File: src/rtl/adc_scan_sequencer.sv
`timescale 1ns/1ps
`default_nettype none
//==============================================================================
// Module      : adc_scan_sequencer
// Description : Time-shares one ADC across NUM_CH phase-current channels.
//               A free-running scan-tick counter (SAMPLE_DIV cycles per tick)
//               launches a scan. The scan converts channels 0..NUM_CH-1 in
//               turn over a start/done handshake. Each captured sample goes
//               out as a one-cycle valid strobe tagged with its channel.
//               Sticky flags report scan overruns and per-conversion ADC
//               timeouts to the trip logic.
// Revision    : 1.0 - initial release
//------------------------------------------------------------------------------
// Ports
//   clk           in   1       system clock
//   reset         in   1       synchronous, active-high reset
//   enable        in   1       runs the scan-tick counter (0 forces it to 0)
//   err_clear     in   1       clears the sticky error flags
//   adc_done      in   1       conversion complete, qualifies adc_data
//   adc_data      in   DATA_W  conversion result
//   adc_start     out  1       one-cycle conversion request
//   adc_ch        out  2       ADC mux channel, stable from start until done
//   sample_valid  out  1       one-cycle strobe: sample_data/sample_ch valid
//   sample_data   out  DATA_W  captured sample
//   sample_ch     out  2       channel of sample_data
//   busy          out  1       scan in progress
//   overrun_err   out  1       sticky: scan tick arrived while busy
//   timeout_err   out  1       sticky: a conversion timed out
//==============================================================================
module adc_scan_sequencer #(
    parameter int DATA_W     = 16,
    parameter int NUM_CH     = 3,
    parameter int SAMPLE_DIV = 1000,
    parameter int TIMEOUT    = 255
) (
    input  logic              clk,
    input  logic              reset,
    input  logic              enable,
    input  logic              err_clear,
    input  logic              adc_done,
    input  logic [DATA_W-1:0] adc_data,
    output logic              adc_start,
    output logic [1:0]        adc_ch,
    output logic              sample_valid,
    output logic [DATA_W-1:0] sample_data,
    output logic [1:0]        sample_ch,
    output logic              busy,
    output logic              overrun_err,
    output logic              timeout_err
);

    //--------------------------------------------------------------------------
    // Constants
    //--------------------------------------------------------------------------
    localparam int CNT_W  = (SAMPLE_DIV > 1) ? $clog2(SAMPLE_DIV) : 1;
    // The wait counter only has to reach TIMEOUT-1.
    localparam int WAIT_W = (TIMEOUT > 1) ? $clog2(TIMEOUT) : 1;

    localparam logic [CNT_W-1:0]  c_div_last  = CNT_W'(SAMPLE_DIV - 1);
    localparam logic [WAIT_W-1:0] c_wait_last = WAIT_W'(TIMEOUT - 1);
    localparam logic [1:0]        c_last_ch   = 2'(NUM_CH - 1);

    localparam logic [1:0] c_st_idle  = 2'd0;
    localparam logic [1:0] c_st_start = 2'd1;
    localparam logic [1:0] c_st_wait  = 2'd2;

    //--------------------------------------------------------------------------
    // Registers and wires
    //--------------------------------------------------------------------------
    logic [CNT_W-1:0]  r_tick_cnt;
    logic [1:0]        r_state;
    logic [1:0]        r_ch;
    logic [WAIT_W-1:0] r_wait_cnt;
    logic              r_adc_start;
    logic              r_sample_valid;
    logic [DATA_W-1:0] r_sample_data;
    logic [1:0]        r_sample_ch;
    logic              r_busy;
    logic              r_overrun_err;
    logic              r_timeout_err;

    logic w_tick;
    logic w_in_wait;
    logic w_wait_last;
    logic w_conv_exit;
    logic w_overrun_set;
    logic w_timeout_set;

    //--------------------------------------------------------------------------
    // Scan-tick counter
    //--------------------------------------------------------------------------
    // The tick is combinational on the terminal count so the scan launches on
    // the cycle right after it (adc_start at T+1).
    assign w_tick = enable && (r_tick_cnt == c_div_last);

    always_ff @(posedge clk) begin
        if (reset) begin
            r_tick_cnt <= '0;
        end else if (!enable) begin
            r_tick_cnt <= '0;
        end else if (r_tick_cnt == c_div_last) begin
            r_tick_cnt <= '0;
        end else begin
            r_tick_cnt <= r_tick_cnt + 1'b1;
        end
    end

    //--------------------------------------------------------------------------
    // Conversion exit conditions
    //--------------------------------------------------------------------------
    // A conversion leaves WAIT on adc_done or on its last allowed cycle.
    // When both happen together, done wins and no timeout is flagged.
    assign w_in_wait     = (r_state == c_st_wait);
    assign w_wait_last   = (r_wait_cnt == c_wait_last);
    assign w_conv_exit   = w_in_wait && (adc_done || w_wait_last);
    assign w_timeout_set = w_in_wait && !adc_done && w_wait_last;
    // A tick while a scan is running is dropped and reported.
    assign w_overrun_set = w_tick && (r_state != c_st_idle);

    //--------------------------------------------------------------------------
    // Scan state machine
    //--------------------------------------------------------------------------
    // adc_start and busy are registered alongside the state transitions, so
    // adc_start is high exactly in the START cycle and busy mirrors
    // (state != IDLE) without a decode on the outputs.
    always_ff @(posedge clk) begin
        if (reset) begin
            r_state        <= c_st_idle;
            r_ch           <= 2'd0;
            r_wait_cnt     <= '0;
            r_adc_start    <= 1'b0;
            r_sample_valid <= 1'b0;
            r_sample_data  <= '0;
            r_sample_ch    <= 2'd0;
            r_busy         <= 1'b0;
        end else begin
            r_adc_start    <= 1'b0;
            r_sample_valid <= 1'b0;

            case (r_state)
                c_st_idle: begin
                    if (w_tick) begin
                        r_ch        <= 2'd0;
                        r_state     <= c_st_start;
                        r_adc_start <= 1'b1;
                        r_busy      <= 1'b1;
                    end
                end

                c_st_start: begin
                    r_wait_cnt <= '0;
                    r_state    <= c_st_wait;
                end

                c_st_wait: begin
                    if (w_conv_exit) begin
                        // A timed-out conversion leaves sample_data untouched.
                        if (adc_done) begin
                            r_sample_data  <= adc_data;
                            r_sample_ch    <= r_ch;
                            r_sample_valid <= 1'b1;
                        end
                        if (r_ch < c_last_ch) begin
                            r_ch        <= r_ch + 2'd1;
                            r_state     <= c_st_start;
                            r_adc_start <= 1'b1;
                        end else begin
                            r_state <= c_st_idle;
                            r_busy  <= 1'b0;
                        end
                    end else begin
                        r_wait_cnt <= r_wait_cnt + 1'b1;
                    end
                end

                default: begin
                    r_state <= c_st_idle;
                    r_busy  <= 1'b0;
                end
            endcase
        end
    end

    //--------------------------------------------------------------------------
    // Sticky error flags: a new event outranks a same-cycle clear.
    //--------------------------------------------------------------------------
    always_ff @(posedge clk) begin
        if (reset) begin
            r_overrun_err <= 1'b0;
            r_timeout_err <= 1'b0;
        end else begin
            if (w_overrun_set) begin
                r_overrun_err <= 1'b1;
            end else if (err_clear) begin
                r_overrun_err <= 1'b0;
            end

            if (w_timeout_set) begin
                r_timeout_err <= 1'b1;
            end else if (err_clear) begin
                r_timeout_err <= 1'b0;
            end
        end
    end

    //--------------------------------------------------------------------------
    // Outputs
    //--------------------------------------------------------------------------
    assign adc_start    = r_adc_start;
    assign adc_ch       = r_ch;
    assign sample_valid = r_sample_valid;
    assign sample_data  = r_sample_data;
    assign sample_ch    = r_sample_ch;
    assign busy         = r_busy;
    assign overrun_err  = r_overrun_err;
    assign timeout_err  = r_timeout_err;

endmodule
`default_nettype wire
File: config.mk
export PLATFORM = asap7
export DESIGN_NAME = adc_scan_sequencer
export DESIGN_NICKNAME = d
export VERILOG_FILES = /design/src/rtl/adc_scan_sequencer.sv
export SDC_FILE = /design/constraint.sdc
export NUM_CORES = 1
export LEC_CHECK = 0
export ABC_AREA = 1
export BUFFER_PORTS_ARGS = -buffer_cell BUFx2_ASAP7_75t_R
export CORE_ASPECT_RATIO = 1.5
export CORE_UTILIZATION = 50
export CORNER = WC
export DETAILED_ROUTE_END_ITERATION = 16
export PLACE_DENSITY = 0.75
export SLEW_MARGIN = 20
export SYNTH_ARGS = -nofsm -noshare
export SYNTH_HDL_FRONTEND = slang
export SYNTH_SLANG_ARGS = --single-unit
export TNS_END_PERCENT = 20
File: constraint.sdc
# times in ps, capacitances in fF
create_clock -name clk -period 690 [get_ports clk]
set_input_delay 0 -clock clk [delete_from_list [all_inputs] [get_ports clk]]
set_output_delay 0 -clock clk [all_outputs]
set_load 2 [all_outputs]
==> reports/qor.yml, run 1 <==
cts.htree.levels: 2
cp_num_buf_inv: 2
place_congestion: 0.525
timing.rr.start: "r_wait_cnt[0]"
io_buffers: 45
grt_usage_pct: 6.98
final-hold-violation-count: 0
ys.flop_type: "DFFHQNx1"
syn2layout_area_growth_pct: 19.1
cts_resized: 0
syn_area_sq_um: 32.1
start_util_pct: 50.9
grt_pass1_wl_um: 900
yosysUniqueCellTypes: 25
dr_total_vias: 2100
cp_top_family: "simple AND/OR/NAND/NOR gates"
criticalPathCategory: "reg -> reg"
ff2ff_path_depth: 8
dp_hpwl_um: 381
critPathLaunchType: "flip-flop"
rows: 36
synth_cells: 260
maxCapViolations: 0
routed-wl-m3_um: 267
cts_sinks: 45
hold_ws_ps: 6.97
clockBufferDepth: 2
vdd_drop_max_mv: 0.935
placed_area_sq_um: 35.5
path_common_cell: "NOR2x2"
clk_pin_slew_worst_paths_ps: 61
ys_warn_count: 1
timing.final.crit_period_ps: 409
post_drt_wl_per_cell_um: 1.35
slowest_stage: "DFFHQNx1"
fin_area_sq_um: 38.2
clk_latency_ps: 83
final-setup-viol-count: 0
cts_tree: "done"
rrSetupSlack_ps: 281
grt_max_degree: 21
crit_cells: 8
grt_pass1_vias: 2151
chipWidth_um: 8.54
setup_tns_ps: 0
hold_class: "in -> reg"
fin_util_pct: 60.6
cp.required_ps: 751
final_nets: 334
cts-root-buf: "BUFx2"
worstPathMaxFanout: 11
seq_area_frac_synth_pct: 40.9
r2r_end: "r_wait_cnt[3]"
die_h_um: 11.8
dieArea_sq_um: 101
crit_path_end: "r_wait_cnt[3]"
dp_worst_setup_slack_ps: 291
finalCritPeriodShare_pct: 59.2
core_area_sq_um: 63.0
crit_path_end_kind: "flip-flop"
numCtsBuffers: 5
rsz0062_at_grt: "false"
synthArstFlopShare_pct: 0
cp_cell_sequence: "NAND2x1 > NOR2x2 > INVx2 > OAI21x1 > NAND2x2 > INVx1 > OA21x2 > NOR2x2"
power_density_nw_per_um2: 2640
max_freq_mhz: 2450
setup_slack_ps: 281
cpPeakStageDelay_ps: 112
instances_no_fill: 386
finClkSkew_ps: 9.96
drc: 0
synth.avg_cell_area_sq_um: 0.123
crit_arrival_ps: 469
synth_nets: 281
maxSlewHeadroom_pct: 35.7
finalMaxSlewViolations: 0
drive_gt1_share_pct: 39.8
first_iter_violations: 38
power.leakage_nw: 484
antenna_cells: 0
first_pass_iters: 3
vias_per_cell: 5.44
m4_wirelength_um: 39
dp.cells: 352
wl_um: 522
tightest_slew_ps: 206
grt_overflow: 0
wl_m2_um: 188
num_io_pins: 46
startpoint: "r_wait_cnt[0]"
status: "finished clean"
ant_nets: 0
ys_ff_latch: 45
power_mw: 0.101
-- cell usage after synthesis, types with 2 or more instances --
library cell | instances | area share [%]
NOR2x1 | 21 | 5.7
NAND2x1 | 19 | 5.2
OA21x2 | 6 | 1.9
OAI21x1 | 5 | 1.8
NOR3x1 | 2 | 1.0
AO21x1 | 9 | 2.5
INVx2 | 5 | 0.91
NOR2x2 | 3 | 1.4
NAND3x1 | 5 | 2.5
AND2x2 | 7 | 1.9
OA211x2 | 19 | 6.9
DFFHQNx1 | 45 | 41
AND3x1 | 12 | 3.3
INVx1 | 39 | 5.3
AOI21x1 | 14 | 5.1
OR3x1 | 18 | 4.9
BUFx2 | 23 | 5.2
-- logic make-up after synthesis --
group	count (synthesis)	synth area share, %
simple gates	91	28.1
buf+inv	71	12.8
flops	45	40.9
compound gates	53	18.2
-- metal layers --
layer	global-route usage [%]	share of wire (%)
M7	0	0
M6	0	0
M5	2.42	5.0
M4	2.40	7.5
M3	15.3	51
M2	13.7	36
-- worst min path at each step --
stage	from	depth (start not counted)	end
final	err_clear	5	timeout_err
after global routing	err_clear	5	timeout_err
after CTS	err_clear	5	timeout_err
after detailed placement	adc_done	2	sample_valid
after global placement	adc_done	2	sample_valid
after floorplan	adc_done	1	sample_valid
-- registers in the layout (all words and copies together) (netlist names) --
signal,cells
adc_ch,2
adc_start,1
busy,1
overrun_err,1
r_state,2
r_tick_cnt,10
r_wait_cnt,8
sample_ch,2
sample_data,16
sample_valid,1
timeout_err,1
-- final cells by class --
cell class / count / area (sq um)
fillers: 361 / 24.8
multi-input cells: 144 / 14.9
flip-flops and latches: 45 / 13.1
repair buffers: 72 / 5.25
well taps: 72 / 2.10
inverters: 45 / 2.07
clock buffers: 8 / 0.802
-- worst register-to-register path: stages, from the launching register on --
cell      delay [ps]
DFFHQNx1         112
NAND2x1           42
NOR2x2            29
INVx2             15
OAI21x1           37
NAND2x2           59
INVx1             35
OA21x2            46
NOR2x2            14
-- power breakdown --
part / total (mW) / switching, mW / internal, mW
Combinational: 0.00652 / 0.00294 / 0.00322
Sequential: 0.0607 / 0.000162 / 0.0605
Clock: 0.0335 / 0.0189 / 0.0147
-- cell usage in the layout, fill, tap and decap left out, drive strengths merged --
master,instances
OAI21,5
AND3,13
AO21,9
NOR2,24
OR3,18
NOR3,3
INV,45
BUF,80
OA21,6
OA211,19
NAND3,5
OR2,1
AOI21,14
DFFHQN,45
NAND2,20
AND2,7
-- timing repair --
action                                  CTS  global route
endpoints found under the setup margin    0             0
hold buffers                             26             0
hold endpoints to repair                 31             0
setup buffers                             0             0
No activity file was read; power rests on OpenSTA's default activity.
==> run 2, diff against run 1 <==
--- a/config.mk
+++ b/config.mk
@@ -5,13 +5,13 @@
 export SDC_FILE = /design/constraint.sdc
 export NUM_CORES = 1
 export LEC_CHECK = 0
-export ABC_AREA = 1
+export ABC_AREA = 0
 export BUFFER_PORTS_ARGS = -buffer_cell BUFx2_ASAP7_75t_R
 export CORE_ASPECT_RATIO = 1.5
 export CORE_UTILIZATION = 50
 export CORNER = WC
 export DETAILED_ROUTE_END_ITERATION = 16
-export PLACE_DENSITY = 0.75
+export PLACE_DENSITY = 0.78
 export SLEW_MARGIN = 20
 export SYNTH_ARGS = -nofsm -noshare
 export SYNTH_HDL_FRONTEND = slang
==> constraint.sdc (replaced) <==
# times in ps, capacitances in fF
create_clock -name clk -period 360 [get_ports clk]
set_input_delay 0 -clock clk [delete_from_list [all_inputs] [get_ports clk]]
set_output_delay 0 -clock clk [all_outputs]
set_load 2 [all_outputs]
==> run 2 against run 1 <==
The flow now finishes with violations (setup timing). Sequential cell count is the same. Worst setup slack lost 300 ps. Sequential share of layout area shrank 0.47 points. Combinational power grew 110%. Area after synthesis shrank 6.1%. Count of clock-buffer cells in the layout shrank 2. Core utilization grew 6.7 points. Largest cell class unchanged. Highest routed layer unchanged.
==> reports/qor.yml, run 2 <==
start_util_pct: 52.4  # +1.4 points
dr_total_vias: 2239  # +6.6%
cts-root-buf: "BUFx2"
synth_nets: 262  # -6.8%
drive_gt1_share_pct: 49.4  # +9.6 points
synth_comb_area_leader: "simple AND/OR/NAND/NOR gates"
synthArstFlopShare_pct: 0  # unchanged
dp_worst_setup_slack_ps: -7.59  # -299 ps
synth_compound_area_share_pct: 14.2  # -4.0 points
seq_area_frac_synth_pct: 43.6  # +2.7 points
power.leakage_nw: 533  # +10%
synth.avg_cell_area_sq_um: 0.125  # +1.3%
syn_area_sq_um: 30.1  # -6.1%
wl_um: 521  # -0.19%
maxSlewHeadroom_pct: 71.2  # +35 points
synth_adder_area_share_pct: 0  # unchanged
ys_warn_count: 1  # unchanged
grt_pass1_wl_um: 881  # -2.1%
routed-wl-m3_um: 268  # +0.37%
m4_wirelength_um: 41  # +5.1%
cpPeakStageDelay_ps: 92  # -20 ps
ys.flop_type: "DFFHQNx1"
violations: "setup timing"
finalMaxSlewViolations: 0  # unchanged
ys_ff_latch: 45  # unchanged
synth_top_area_share_pct: 43.6  # +2.7 points
clk_latency_ps: 83  # about the same
final_nets: 350  # +4.8%
slowest_stage: "DFFHQNx1"
hold_class: "in -> reg"
worstPathMaxFanout: 4  # -7
finClkSkew_ps: 7.79  # -2.17 ps
largest_register_ffs: 16  # unchanged
cts_tree: "done"
status: "finished with violations"
vdd_drop_max_mv: 1.35  # +44%
grt_max_degree: 38  # +81%
num_io_pins: 46  # unchanged
io_buffers: 45  # unchanged
cts_sinks: 45  # unchanged
synth_cells: 241  # -7.3%
tightest_slew_ps: 92.1  # -114 ps
postCtsSetupBuffers: 0  # unchanged
rsz0062_at_grt: "true"
fin_area_sq_um: 38.7  # +1.4%
vias_per_cell: 5.63  # +3.4%
cp_cell_sequence: "OR4x1 > OR5x1 > AO21x2 > OAI22x1 > AND2x2"
syn2layout_area_growth_pct: 28.6
yosys.area.top_type: "DFFHQNx1"
grt_pass1_vias: 2168  # +0.79%
antenna_cells: 0  # unchanged
synth_most_common_cell: "DFFHQNx1"
wl_m2_um: 185  # -1.6%
criticalPathCategory: "reg -> reg"
critPathLaunchType: "flip-flop"
synth_xor_area_share_pct: 1.60  # +1.6 points
clk_pin_slew_worst_paths_ps: 62  # +2 ps
clockBufferDepth: 2  # unchanged
place_congestion: 0.502  # -4.4%
yosysUniqueCellTypes: 28  # +12%
synth_area_leaders: "DFFHQNx1 44%, NAND2x1 8.4%, OA211x2 7.7%, BUFx2 6.8%, INVx1 4.9%"
final-setup-viol-count: 8  # +8
fillers: 314  # -13%
yosys.area_share.simple_pct: 27.8  # -0.29 points
post_drt_wl_per_cell_um: 1.31  # -3.2%
grt_overflow: 0  # unchanged
setup_slack_ps: -17.2  # -299 ps
cp.required_ps: 423  # -328 ps
ant_nets: 0  # unchanged
die_h_um: 11.5  # -2.6%
top_layer: "M5"
layout_commonest_cell: "BUFx2"
dp.cells: 346  # -1.7%
placed_area_sq_um: 34.8  # -2.1%
grt_usage_pct: 6.97  # -0.010 points
finalCritPeriodShare_pct: 105  # +46 points
instances_no_fill: 398  # +3.1%
first_pass_iters: 3  # unchanged
rows: 34  # -5.6%
core_area_sq_um: 57.5  # -8.7%
power_density_nw_per_um2: 4880  # +85%
timing.final.crit_period_ps: 377  # -31.3 ps
crit_arrival_ps: 440  # -29 ps
mostFrequentLayoutCells: "115 x BUFx2, 45 x DFFHQNx1, 33 x INVx1, 29 x NAND2x1, 20 x OA211x2"
maxCapViolations: 0  # unchanged
cts.htree.levels: 2  # unchanged
dp_hpwl_um: 363  # -4.8%
chipWidth_um: 8.34  # -2.4%
first_iter_violations: 63  # +66%
synth_common_cells: "45 x DFFHQNx1, 34 x INVx1, 29 x NAND2x1, 28 x BUFx2, 20 x OA211x2"
drc: 0  # unchanged
numCtsBuffers: 5  # unchanged
crit_path_end_kind: "flip-flop"
max_freq_mhz: 2650  # +8.3%
final-hold-violation-count: 0  # unchanged
dieArea_sq_um: 95.9  # -4.9%
-- run 2: changes by cell type after synthesis, moves of 4 or more --
cell	change
NOR2x1	-15
OR2x2	+4
NAND2x1	+10
INVx1	-5
NAND3x1	-4
AND4x1	+5
INVx2	-5
OA21x2	-4
BUFx2	+5
OR3x1	-6
AOI21x1	-12
-- run 2: worst max-delay path: cells and delay by family, from the launching register on --
family	cells	cell delay (ps)
and+or+nand+nor	3	189
DFF	1	92
AOI/OAI and AO/OA	2	76
-- run 2: worst paths after layout --
| path | from | end | slack (ps) | depth (start not counted) |
|---|---|---|---|---|
| setup / recovery | r_wait_cnt[6] | adc_ch[1] | -17 | 5 |
| hold / removal | adc_data[9] | sample_data[9] | 9 | 4 |
| setup reg to reg | r_wait_cnt[6] | adc_ch[1] | -17 | 5 |
| hold reg to reg | r_tick_cnt[6] | r_tick_cnt[6] | 101 | 2 |
-- run 2: layer usage --
| metal | vias up | track usage, % |
|---|---|---|
| M7 | - | 0 |
| M3 | 94 | 14.9 |
| M1 | 947 | - |
| M5 | 0 | 3.17 |
| M2 | 1167 | 13.4 |
| M4 | 31 | 2.38 |
| M6 | 0 | 0 |
-- run 2: repair_timing --
item	CTS	global route
pin swaps	2	1
endpoints found under the setup margin	8	10
hold buffers	43	1
endpoints found under the hold margin	30	1
gates resized for setup	1	1
-- run 2: power by group --
part / leakage [nW] / internal (mW) / switching [mW]
Sequential: 113 / 0.116 / 0.000119
Combinational: 409 / 0.00803 / 0.00505
Clock: 11.1 / 0.0223 / 0.0370
Total: 533 / 0.146 / 0.0422
-- run 2: stage by stage --
step	TNS [ps]	hold slack, ps	total power, mW	util [%]
6_report	-75.5	8.85	0.189	67.3
4_1_cts	-74.8	5.59	0.190	67.2
5_1_grt	-160	0.126	0.194	67.3
3_3_place_gp	-2.28	39.3	0.128	60.5
2_1_floorplan	-575	3.29	0.125	-
3_5_place_dp	-28.1	40.3	0.128	60.5
-- run 2: cell type report --
type | count | area, sq um | area share (%)
inverters | 34 | 1.50 | 3.88
well taps | 68 | 1.98 | 5.12
repair buffers | 112 | 8.25 | 21.3
clock buffers | 6 | 0.569 | 1.47
multi-input cells | 131 | 13.2 | 34.0
flip-flops and latches | 45 | 13.1 | 33.9
clock inverters | 2 | 0.146 | 0.377
-- run 2: logic make-up (layout without fill, tap and decap cells) --
group	Yosys count	count (layout)
and+or+nand+nor	90	90
buffers and inverters	65	154
DFF	45	45
AOI/OAI and AO/OA	38	38
xor gates and xnor gates	3	3
==> run 3, diff against run 2 <==
--- a/config.mk
+++ b/config.mk
@@ -8,10 +8,11 @@
 export ABC_AREA = 0
 export BUFFER_PORTS_ARGS = -buffer_cell BUFx2_ASAP7_75t_R
 export CORE_ASPECT_RATIO = 1.5
-export CORE_UTILIZATION = 50
+export CORE_MARGIN = 2
+export CORE_UTILIZATION = 35
 export CORNER = WC
 export DETAILED_ROUTE_END_ITERATION = 16
-export PLACE_DENSITY = 0.78
+export PLACE_DENSITY = 0.59
 export SLEW_MARGIN = 20
 export SYNTH_ARGS = -nofsm -noshare
 export SYNTH_HDL_FRONTEND = slang
==> run 3 against run 2 <==
Sequential share of layout area decreased by 0.53 points. The flow still finishes with violations (setup timing). Critical path type unchanged. Sequential cell count unchanged. Power up 3.0%. Largest power group unchanged.
==> reports/qor.yml, run 3 (synthesis gave the netlist of run 2 again) <==
final_nets: 352  # +0.57%
largest_register_ffs: 16  # unchanged
chipWidth_um: 11.6  # +39%
cts.htree.levels: 2  # unchanged
seq_power_share_pct: 59.7  # -1.7 points
crit_path_end_kind: "flip-flop"
dieArea_sq_um: 178  # +85%
power_switching_mw: 0.0407  # -3.7%
power_frac_clock_pct: 33.6  # +2.2 points
startpoint: "r_wait_cnt[6]"
vias_per_cell: 5.23  # -7.0%
dp_hpwl_um: 420  # +16%
vdd_drop_max_mv: 2.35  # +74%
drive_gt1_share_pct: 49.5  # +0.15 points
hold_ws_ps: 9.62  # +0.765 ps
critPathLaunchType: "flip-flop"
cp.required_ps: 439  # +16 ps
swShare_pct: 20.9  # -1.4 points
fin_util_pct: 47.3  # -20 points
syn2layout_area_growth_pct: 30.7
power_density_nw_per_um2: 4950  # +1.4%
drc: 0  # unchanged
antenna_cells: 0  # unchanged
r2r_end: "r_wait_cnt[5]"
rsz0062_at_grt: "true"
final-hold-violation-count: 0  # unchanged
post_drt_wl_per_cell_um: 1.38  # +5.4%
crit_path_end: "r_wait_cnt[5]"
tightest_slew_ps: 103  # +11.3 ps
setup_slack_ps: -17.3  # -0.0540 ps
timing.final.crit_period_ps: 377  # +0.0540 ps
worstPathMaxFanout: 5  # +1
ff2ff_path_depth: 5  # unchanged
power.leakage_nw: 540  # +1.4%
clockBufferDepth: 2  # unchanged
num_io_pins: 46  # unchanged
internal-power_mw: 0.153  # +4.9%
grt_overflow: 0  # unchanged
instances_no_fill: 413  # +3.8%
grt_max_degree: 26  # -32%
maxSlewHeadroom_pct: 67.7  # -3.5 points
maxCapViolations: 0  # unchanged
final-setup-viol-count: 8  # unchanged
clk_latency_ps: 82  # about the same
clk_pin_slew_worst_paths_ps: 36  # -26 ps
io_buffers: 45  # unchanged
first_iter_violations: 47  # -25%
crit_arrival_ps: 456  # +16 ps
grt_usage_pct: 4.03  # -2.9 points
place_congestion: 0.517  # +3.1%
dp.cells: 363  # +4.9%
rrSetupSlack_ps: -17  # about the same
routed-wl-m3_um: 267  # -0.37%
status: "finished with violations"
fillers: 444  # +41%
layout_commonest_cell: "BUFx2"
finClkSkew_ps: 5.48  # -2.31 ps
criticalPathCategory: "reg -> reg"
grt_pass1_vias: 2106  # -2.9%
wl_m2_um: 231  # +25%
cts_sinks: 45  # unchanged
grt_pass1_wl_um: 939  # +6.6%
violations: "setup timing"
finalCritPeriodShare_pct: 105  # about the same
pwr-share-comb_pct: 6.7  # -0.4 points
cts_tree: "done"
rows: 41  # +21%
finalMaxSlewViolations: 0  # unchanged
max_freq_mhz: 2650  # about the same
mostFrequentLayoutCells: "111 x BUFx2, 45 x DFFHQNx1, 33 x INVx1, 29 x NAND2x1, 20 x OA211x2"
core_area_sq_um: 83.1  # +44%
numCtsBuffers: 5  # unchanged
hold_class: "in -> reg"
m4_wirelength_um: 42  # +2.4%
first_pass_iters: 2  # -1
ant_nets: 0  # unchanged
cts-root-buf: "BUFx4"
wl_um: 570  # +9.4%
timing.rr.start: "r_wait_cnt[6]"
die_h_um: 15.4  # +34%
dr_total_vias: 2161  # -3.5%
start_util_pct: 36.2  # -16 points
==> run 3: cell count changes in the layout (fill, tap and decap cells not counted), sizes merged <==
| cell | before | now |
|---|---|---|
| INV | 36 | 35 |
| BUF | 118 | 120 |
==> run 3: metrics by stage <==
| stage | total power, mW | area (sq um) | TNS, ps | setup WS [ps] |
|---|---|---|---|---|
| after global routing | 0.201 | 39.3 | -143 | -23.6 |
| after floorplan | 0.125 | 30.1 | -575 | -50.8 |
| after global placement | 0.128 | 35.4 | -10.3 | -4.62 |
| after CTS | 0.197 | 39.2 | -43.1 | -12.2 |
| after detailed placement | 0.128 | 35.4 | -43.5 | -10.5 |
| final | 0.195 | 39.3 | -72.7 | -17.3 |
==> run 3: how the worst min path moves through the flow <==
stage | from | endpoint | slack [ps] | cells past startpoint
2_1_floorplan | enable | r_tick_cnt[2] | 3 | 1
3_3_place_gp | enable | r_tick_cnt[2] | 39 | 2
3_5_place_dp | enable | r_tick_cnt[2] | 40 | 2
4_1_cts | adc_done | r_wait_cnt[2] | 8 | 5
5_1_grt | adc_done | r_wait_cnt[2] | 8 | 5
6_report | adc_done | r_wait_cnt[2] | 10 | 5
==> run 3: cell type report <==
class,instances,area [sq um],area share [%]
clock buffers,6,0.714,1.82
well taps,82,2.39,6.08
multi-input cells,131,13.2,33.4
flip-flops and latches,45,13.1,33.4
clock inverters,1,0.0729,0.185
inverters,34,1.50,3.82
repair buffers,114,8.38,21.3
==> run 3: worst max-delay path, stage by stage, from the launching register on <==
cell      delay, ps
DFFHQNx1         85
OR4x1            68
OR5x1            96
AND2x4           45
AO21x1           33
OA211x2          48
==> run 3: power groups by stage <==
stage | Sequential [mW] | Clock, mW | Combinational (mW)
final | 0.116 | 0.0653 | 0.0131
after global routing | 0.116 | 0.0708 | 0.0138
after CTS | 0.116 | 0.0681 | 0.0131
after detailed placement | 0.121 | 0 | 0.00727
after global placement | 0.121 | 0 | 0.00725
after floorplan | 0.121 | 0 | 0.00376
==> run 3: per-layer routing <==
| metal | part of all wire (%) | GRT usage [%] | vias up |
|---|---|---|---|
| M5 | 5.1 | 1.69 | 0 |
| M2 | 41 | 8.22 | 1093 |
| M1 | - | - | 950 |
| M7 | 0 | 0 | - |
| M4 | 7.4 | 1.76 | 25 |
| M6 | 0 | 0 | 0 |
| M3 | 47 | 8.01 | 93 |
==> run 3: what timing repair did <==
| item | 4_1_cts | 5_1_grt |
|---|---|---|
| resized for setup | 1 | 2 |
| hold endpoints to repair | 30 | 0 |
| setup endpoints to repair | 7 | 9 |
| setup buffers | 0 | 1 |
| pin swaps | 1 | 4 |
| hold buffers | 42 | 0 |
